File: config.mk
export PLATFORM = ihp-sg13g2
export DESIGN_NAME = regfile_mp
export DESIGN_NICKNAME = d
export VERILOG_FILES = /design/src/rtl/rf_pkg.sv /design/src/rtl/rf_scoreboard.sv /design/src/rtl/regfile_mp.sv
export SDC_FILE = /design/constraint.sdc
export NUM_CORES = 2
export LEC_CHECK = 0
export BUFFER_PORTS_ARGS = -buffer_cell sg13g2_buf_2
export CAP_MARGIN = 20
export CORE_ASPECT_RATIO = 0.75
export CORE_MARGIN = 18
export CORE_UTILIZATION = 50
export CTS_BUF_LIST = sg13g2_buf_4
export DETAILED_ROUTE_END_ITERATION = 8
export GPL_TIMING_DRIVEN = 0
export MAX_ROUTING_LAYER = Metal4
export PLACE_DENSITY = 0.78
export REMOVE_ABC_BUFFERS = 1
export SYNTH_ARGS = -nofsm -noshare
export SYNTH_HDL_FRONTEND = slang
export SYNTH_SLANG_ARGS = --single-unit
File: constraint.sdc
create_clock -name clk -period 22.2 [get_ports clk]
set_clock_uncertainty 0.05 [all_clocks]
set_input_delay 3.33 -clock clk [delete_from_list [all_inputs] [get_ports clk]]
set_output_delay 3.33 -clock clk [all_outputs]
set_load 0.005 [all_outputs]
File: src/rtl/rf_pkg.sv
// Shared definitions for the multi-port register file: default geometry,
// the hardwired zero-register index and the port-slice index helper.
package rf_pkg;

   localparam int unsigned RF_DATA_W = 32;
   localparam int unsigned RF_ADDR_W = 5;
   localparam int unsigned ZERO_REG  = 0;

   // LSB position of port 'port' inside a flattened bus of 'width'-bit fields.
   function automatic int unsigned port_lsb(input int unsigned port, input int unsigned width);
      return port * width;
   endfunction

endpackage

File: src/rtl/rf_scoreboard.sv
// Pending-write scoreboard for regfile_mp. One pending bit per register:
// a reserve sets it, a write-back clears it, and a reserve beats a
// same-cycle write because the newly issued producer supersedes the old one.
// Bit 0 is never set. When RF_BYPASS_EN is defined, rd_busy is
// forced low for a read that matches a same-cycle write.
module rf_scoreboard
   import rf_pkg::*;
#(
   parameter int unsigned ADDR_W = RF_ADDR_W,
   parameter int unsigned NUM_RD = 2,
   parameter int unsigned NUM_WR = 2
) (
   input  logic                     clk,
   input  logic                     reset,
   input  logic                     rsv_en,
   input  logic [ADDR_W-1:0]        rsv_addr,
   input  logic [NUM_WR-1:0]        wr_en,
   input  logic [NUM_WR*ADDR_W-1:0] wr_addr,
   input  logic [NUM_RD*ADDR_W-1:0] rd_addr,
   output logic [NUM_RD-1:0]        rd_busy
);

   localparam int unsigned DEPTH = 32'd1 << ADDR_W;

   logic [DEPTH-1:0]  pending_r;
   logic [DEPTH-1:0]  pending_nxt_s;
   logic [ADDR_W-1:0] wr_a_s;
   logic [ADDR_W-1:0] rd_a_s;

   // Next pending state: writes release, then a reserve re-marks; r0 stays clear.
   always_comb begin
      pending_nxt_s = pending_r;
      wr_a_s        = {ADDR_W{1'b0}};
      for (int unsigned w = 0; w < NUM_WR; w++) begin
         wr_a_s                = wr_addr[port_lsb(w, ADDR_W) +: ADDR_W];
         pending_nxt_s[wr_a_s] = wr_en[w] ? 1'b0 : pending_nxt_s[wr_a_s];
      end
      pending_nxt_s[rsv_addr] = rsv_en ? 1'b1 : pending_nxt_s[rsv_addr];
      pending_nxt_s[0]        = 1'b0;
   end

   // Pending-bit register with asynchronous clear.
   always_ff @(posedge clk or posedge reset) begin
      if (reset) begin
         pending_r <= {DEPTH{1'b0}};
      end else begin
         pending_r <= pending_nxt_s;
      end
   end

   // Busy lookup per read port, optionally released by a same-cycle write.
   always_comb begin
      rd_busy = {NUM_RD{1'b0}};
      rd_a_s  = {ADDR_W{1'b0}};
      for (int unsigned p = 0; p < NUM_RD; p++) begin
         rd_a_s     = rd_addr[port_lsb(p, ADDR_W) +: ADDR_W];
         rd_busy[p] = pending_r[rd_a_s];
`ifdef RF_BYPASS_EN
         for (int unsigned w = 0; w < NUM_WR; w++) begin
            rd_busy[p] = (wr_en[w] &&
                          (wr_addr[port_lsb(w, ADDR_W) +: ADDR_W] == rd_a_s) &&
                          (rd_a_s != ADDR_W'(ZERO_REG))) ? 1'b0 : rd_busy[p];
         end
`endif
      end
   end

endmodule

File: src/rtl/regfile_mp.sv
// Multi-port architectural register file with pending-write scoreboard.
// NUM_RD combinational read ports, NUM_WR clocked write ports where the
// higher-indexed port wins on an address collision, r0 hardwired to zero.
// Optional feature macro: RF_BYPASS_EN -- same-cycle write-to-read
// forwarding of data and busy release (higher write port wins).
module regfile_mp
   import rf_pkg::*;
#(
   parameter int unsigned DATA_W = RF_DATA_W,
   parameter int unsigned ADDR_W = RF_ADDR_W,
   parameter int unsigned NUM_RD = 2,
   parameter int unsigned NUM_WR = 2
) (
   input  logic                     clk,
   input  logic                     reset,
   input  logic [NUM_RD*ADDR_W-1:0] rd_addr,
   output logic [NUM_RD*DATA_W-1:0] rd_data,
   output logic [NUM_RD-1:0]        rd_busy,
   input  logic [NUM_WR-1:0]        wr_en,
   input  logic [NUM_WR*ADDR_W-1:0] wr_addr,
   input  logic [NUM_WR*DATA_W-1:0] wr_data,
   input  logic                     rsv_en,
   input  logic [ADDR_W-1:0]        rsv_addr
);

   localparam int unsigned DEPTH = 32'd1 << ADDR_W;

   logic [DATA_W-1:0] mem_r [DEPTH];
   logic [ADDR_W-1:0] rd_a_s;
   logic [DATA_W-1:0] rd_v_s;

   // Register storage: ports applied in ascending order so the higher port wins.
   always_ff @(posedge clk or posedge reset) begin
      if (reset) begin
         for (int unsigned i = 0; i < DEPTH; i++) begin
            mem_r[i] <= {DATA_W{1'b0}};
         end
      end else begin
         for (int unsigned w = 0; w < NUM_WR; w++) begin
            if (wr_en[w] && (wr_addr[port_lsb(w, ADDR_W) +: ADDR_W] != ADDR_W'(ZERO_REG))) begin
               mem_r[wr_addr[port_lsb(w, ADDR_W) +: ADDR_W]] <= wr_data[port_lsb(w, DATA_W) +: DATA_W];
            end
         end
      end
   end

   // Combinational read muxes with zero-register forcing and optional bypass.
   always_comb begin
      rd_data = {(NUM_RD*DATA_W){1'b0}};
      rd_a_s  = {ADDR_W{1'b0}};
      rd_v_s  = {DATA_W{1'b0}};
      for (int unsigned p = 0; p < NUM_RD; p++) begin
         rd_a_s = rd_addr[port_lsb(p, ADDR_W) +: ADDR_W];
         rd_v_s = (rd_a_s == ADDR_W'(ZERO_REG)) ? {DATA_W{1'b0}} : mem_r[rd_a_s];
`ifdef RF_BYPASS_EN
         for (int unsigned w = 0; w < NUM_WR; w++) begin
            rd_v_s = (wr_en[w] &&
                      (wr_addr[port_lsb(w, ADDR_W) +: ADDR_W] == rd_a_s) &&
                      (rd_a_s != ADDR_W'(ZERO_REG))) ? wr_data[port_lsb(w, DATA_W) +: DATA_W] : rd_v_s;
         end
`endif
         rd_data[port_lsb(p, DATA_W) +: DATA_W] = rd_v_s;
      end
   end

   rf_scoreboard #(
      .ADDR_W (ADDR_W),
      .NUM_RD (NUM_RD),
      .NUM_WR (NUM_WR)
   ) u_scoreboard (
      .clk      (clk),
      .reset    (reset),
      .rsv_en   (rsv_en),
      .rsv_addr (rsv_addr),
      .wr_en    (wr_en),
      .wr_addr  (wr_addr),
      .rd_addr  (rd_addr),
      .rd_busy  (rd_busy)
   );

endmodule
* After elaboration in Yosys (flattened, before gate mapping)
Cells that the tools add are included. W data, S select, Z words.
Storage, ports and cells: bits in registers 1055, input port bits 94, word-level logic and storage cells 100
Operators by class: $lt $le $gt $ge 14, mux-type cells 38, bitwise gates (word level) 4, reductions and logical operators 11
Operators by type and width (number):
- $bwmux W1024 | 2
- $mux W1024 | 2
- $bmux W32 S5 | 2
- $demux W32 S5 | 2
- $mux W32 | 8
- $bwmux W32 | 3
- $lt A5 B6 Y1 const B | 5
- $bmux W1 S5 | 5
- $ge A6 B6 Y1 const B | 4
- $not A5 Y6 | 4
- $demux W1 S5 | 3
- $ge A5 B1 Y1 const B | 3
- $lt A6 B1 Y1 const B | 2
- $mux W1 | 11
- $logic_not A5 Y1 | 2
- $reduce_bool A5 Y1 | 2
- $logic_and A1 B1 Y1 | 7

* Longest topological paths before layout
depth after elaboration 13, mapped depth 22, gate-level depth less buffers 12

* Modules after synthesis
From an unflattened synthesis, not the netlist that was laid out.
Unflattened totals: cells, all modules 7903, area total of the unflattened synthesis 133256.8 sq um
By module, submodules not included:
- regfile_mp | instances 1, cells each 7133, area an instance 123708.7 sq um, seq. area each 48596.9 sq um
- rf_scoreboard | instances 1, cells each 770, area an instance 9548.1 sq um, seq. area each 1518.7 sq um

* Worst setup path before layout
No wires, ideal clock.
kind input -> output, start point input rd_addr[1], end point output rd_data[12], arrival 4.740 ns, path slack 14.080 ns, cell stages on the path 6, path buffers 4, cell sequence buf_1 -> buf_1 -> buf_1 -> buf_1 -> mux4_1 -> mux2_1
Between the ends: word-level cells in the longest chain between the ends 5, elaborated cells on any way between the ends 6, those cells by class mux: 4; bitwise: 1; reduce/logical: 1
Ends and longest elaborated chain:
- from (decl) | line regfile_mp.sv:16 | input logic [NUM_RD*ADDR_W-1:0] rd_addr,
- $not A5 Y6 (implied by the code) | line regfile_mp.sv:54 | rd_v_s = (rd_a_s == ADDR_W'(ZERO_REG)) ? {DATA_W{1'b0}} : mem_r[rd_a_s];
- $bmux W32 S5 | line regfile_mp.sv:54
- $mux W32 (implied by the code) (2 in a row) | line regfile_mp.sv:54
- $mux W32 * | line regfile_mp.sv:54
- to (decl) | line regfile_mp.sv:17 | output logic [NUM_RD*DATA_W-1:0] rd_data,
Mark *: on every way between the ends. The rest lies on a longest branch, timed or not. The select of a mux whose other input is x is not followed.

* Worst setup path in the final report
start point input rd_addr[6], end point output rd_data[54]
Same word-level chain as after synthesis.

==> impl_results.md <==
- Run status: finished, violations left
- Failing checks: DRC, fanout limit
- CP startpoint kind: primary input
- Remaining antenna violation count: 0
- Mapped Area: ~130000 um^2
- PwrDens: around 42 nW/um^2
- Tot Pwr: 5.528 mW
- CTS tree: built
- Clock buffer depth: 4
- Net Sw Frac: between 20% and 30%
- Non-Filler Instances: 8270
- Grt Metal4 use: between 2 and 3%
- YS warnings: 1
- Worst slew pin tran: 856.0 ps
- RSZ-0062 raised after global routing: no
- Complex-gate fraction of the synthesized area: between 10% and 20%
- Fill count: 13150
- Via count: 70550
- Post-CTS setup buffers: 0
- Core Box Area: about 250000 um^2
- Worst min path class: reg2reg
- Detail-routed net length per standard cell: about 52 um
- Post-route cell area: 133200 um^2
- Layer with the highest usage: Metal2
- Tapcell Cnt: 0
- Slew HR: 65.86%
- Global-route wire length before repair: 590400 um
- Clk pwr share: 16.4%
- Largest family of logic cells by synthesized area: multiplexers
- Commonest non-fill, non-tap cell in the layout: buf_1
- Num CTS Buffers: about 220
- Xor/xnor cell area share of the yosys netlist: 0.03469%
- Commonest non-fill, non-tap cells in the layout: buf_1, a21oi_1, dfrbpq_1
- Placed Area: 129300 um^2
- CP Buf/Inv Count: 10
- Iteration-0 DRC Markers: roughly 10000
- Cts hold-fix bufs: 0
- Detailed Place HPWL: 328000 um
- Area Growth Syn to Fin: 6.111%
- Register area: 50120 um^2
- Final nets: between 8000 and 9000
- TNS Setup: 0 ps
- Crit-path max FO: 8
- Max-fanout violation count: 1
- Final design utilization: between 50 and 60%
- Crit-path slowest cell: buf_1
- Metal3 Wirelength: 201900 um
- LEAKAGE: 8030 nW
- Worst path arrival time: 6850 ps
- Cells after DPL: 7939
- Post-synthesis register bit count: 1023
- Synth Instances: 7350
- TritonRoute pass-1 iters: 9
- Min Hold Slack: 342.7 ps
- Gr ovfl total: 0
- Part of the power in registers: 60.5%
- Chip width: 614.6 um
- Final min period: 10230 ps
- CP max stage delay: 460 ps
- Clock Sinks: 1023
- Comb power frac: a little under a quarter
- Number of global-route vias before repair: approximately 63000
- Int Pwr: roughly 4.2 mW
- Crit path top cell by count: buf_1
- GR Metal2 Demand/Resource: 40.58%
- Reg clk slew, reported paths: 50 ps
- Metal3 usage in global routing: 31.14%
- Wire length on Metal4: 65860 um
- Die Ht: approximately 470 um
- Sequential area share after synthesis: approximately two fifths
- Multi-input gate area in the final layout: 66660 um^2
- Proportion of synthesized area in mux cells: about a quarter
- Total die area: 288800 um^2
- Detailed Route WL: 429600 um
- Initial antenna violation count: 4
- Largest net degree at the start of global routing: 17
- CP cell instances: buf_2 -> buf_1 -> buf_1 -> buf_1 -> buf_1 -> nor2b_1 -> buf_1 -> buf_1 -> buf_1 -> a22oi_1 -> inv_1 -> mux4_1 -> mux2_1 -> buf_2
- Share of cells above drive strength 1: 5.254%
- All-Layer GR Usage: about a quarter
- # H-tree levels: 5
- Dpl ws: roughly 12000 ps
- Max Cap Viol: 0
- DR vias/cell: about 8.5
- Pins Over Slew Limit: 0
- GPL Wtd Cong: 0.6983
- Initial Util: 50.40%
- # DRC: 1
- Maximum VDD drop: 0.001030 V
- Metal2 WL: 161900 um
- Critical Path End Type: primary output
- Count of different cell masters after synthesis: 39
- Worst skew pair latency: 720 ps
- Syn_area_per_cell: ~17 um^2
- Net switching power: 1.323 mW
- # setup viols final: 0
- Top delay family on crit path: buffers and inverters
- Count of input and output buffers: about 160
- Hold Fails Final Rpt: 0
- Crit Path Category: in2out
- Post-synthesis simple-gate area fraction: between 10% and 20%
- Final period util: 46.09%
- Setup WS post-layout: 11970 ps
- Worst EP required: between 15000 and 20000 ps
- Row count: about 110
- Num ports: 160
- Post-CTS sizing: 0
- Fmax: about 0.098 GHz
- Clk root buf: buf_4
-- final timing paths --
check / startpoint / end / slack, ps / depth (start not counted)
setup / recovery: rd_addr[6] / rd_data[54] / 11970 / 14
hold / removal: mem_r[64]$_DFF_PP0_ / mem_r[64]$_DFF_PP0_ / 340 / 3
setup reg to reg: u_scoreboard.pending_r[3]$_DFF_PP0_ / u_scoreboard.pending_r[11]$_DFF_PP0_ / 18020 / 15
hold reg to reg: mem_r[64]$_DFF_PP0_ / mem_r[64]$_DFF_PP0_ / 340 / 3
max in group asynchronous: reset / mem_r[760]$_DFF_PP0_ / 17350 / 8
min in group asynchronous: reset / mem_r[669]$_DFF_PP0_ / 3630 / 5
-- worst register-to-register path, delay by kind of cell (launching register included) --
family                 cells  stage delay (ps)
AO/OA/AOI/OAI              6             1530
buffers and inverters      3              750
flip-flops                 1              230
multiplexers               1              190
AND/OR/NAND/NOR            5             1260
-- layer usage --
layer	share of wire (%)	vias up
Metal5	0	-
Metal4	15	0
Metal3	47	7696
Metal2	38	33780
Metal1	-	29080
-- power groups by stage --
stage | registers [mW] | clock network, mW | logic (mW)
after floorplan | 3.46 | 0 | 0.880
after global placement | 3.60 | 0 | 1.34
after detailed placement | 3.36 | 0 | 1.23
after CTS | 3.33 | 0.865 | 1.24
after global routing | 3.37 | 0.942 | 1.36
final | 3.34 | 0.909 | 1.27
-- synthesized netlist by cell type, drive strengths merged --
| cell type | count | area share (%) |
|---|---|---|
| nor2 | 601 | 3.5 |
| or2 | 21 | 0.15 |
| xor2 | 1 | 0.012 |
| nand3 | 45 | 0.33 |
| buf | 1023 | 6.6 |
| a221oi | 17 | 0.20 |
| nor4 | 9 | 0.095 |
| and4 | 11 | 0.13 |
| a22oi | 113 | 0.98 |
| nand2b | 27 | 0.20 |
| o21ai | 446 | 3.2 |
| or3 | 7 | 0.071 |
| and2 | 21 | 0.15 |
| xnor2 | 2 | 0.023 |
| nor2b | 885 | 6.4 |
| inv | 92 | 0.40 |
| nand4 | 19 | 0.16 |
| and3 | 4 | 0.040 |
| a21oi | 1414 | 10 |
| dfrbpq | 1023 | 40 |
| nand3b | 17 | 0.17 |
| a21o | 7 | 0.071 |
| or4 | 6 | 0.069 |
| nand2 | 491 | 2.8 |
| nor3 | 48 | 0.38 |
| mux4 | 580 | 18 |
| mux2 | 420 | 6.1 |
-- final cells by class --
| cell class | count | share of cell area (%) |
|---|---|---|
| Antenna cell | 9 | 0.03678 |
| Clock buffer | 227 | 2.474 |
| Clock inverter | 95 | 0.4359 |
| Inverter | 92 | 0.3773 |
| Multi-Input combinational cell | 5212 | 50.05 |
| Sequential cell | 1023 | 37.63 |
| Timing Repair Buffer | 1612 | 9.000 |
-- kinds of logic after synthesis --
logic type | count (synthesis)
buffers and inverters | 1115
multiplexers | 1000
flip-flops | 1023
XOR/XNOR | 3
AO/OA/AOI/OAI | 1997
AND/OR/NAND/NOR | 2212
-- state kept, by name, indices dropped and copies added, names as in the netlist --
name	cells
mem_r	992
u_scoreboard.pending_r	31
Power figures use the tool's default switching activity.
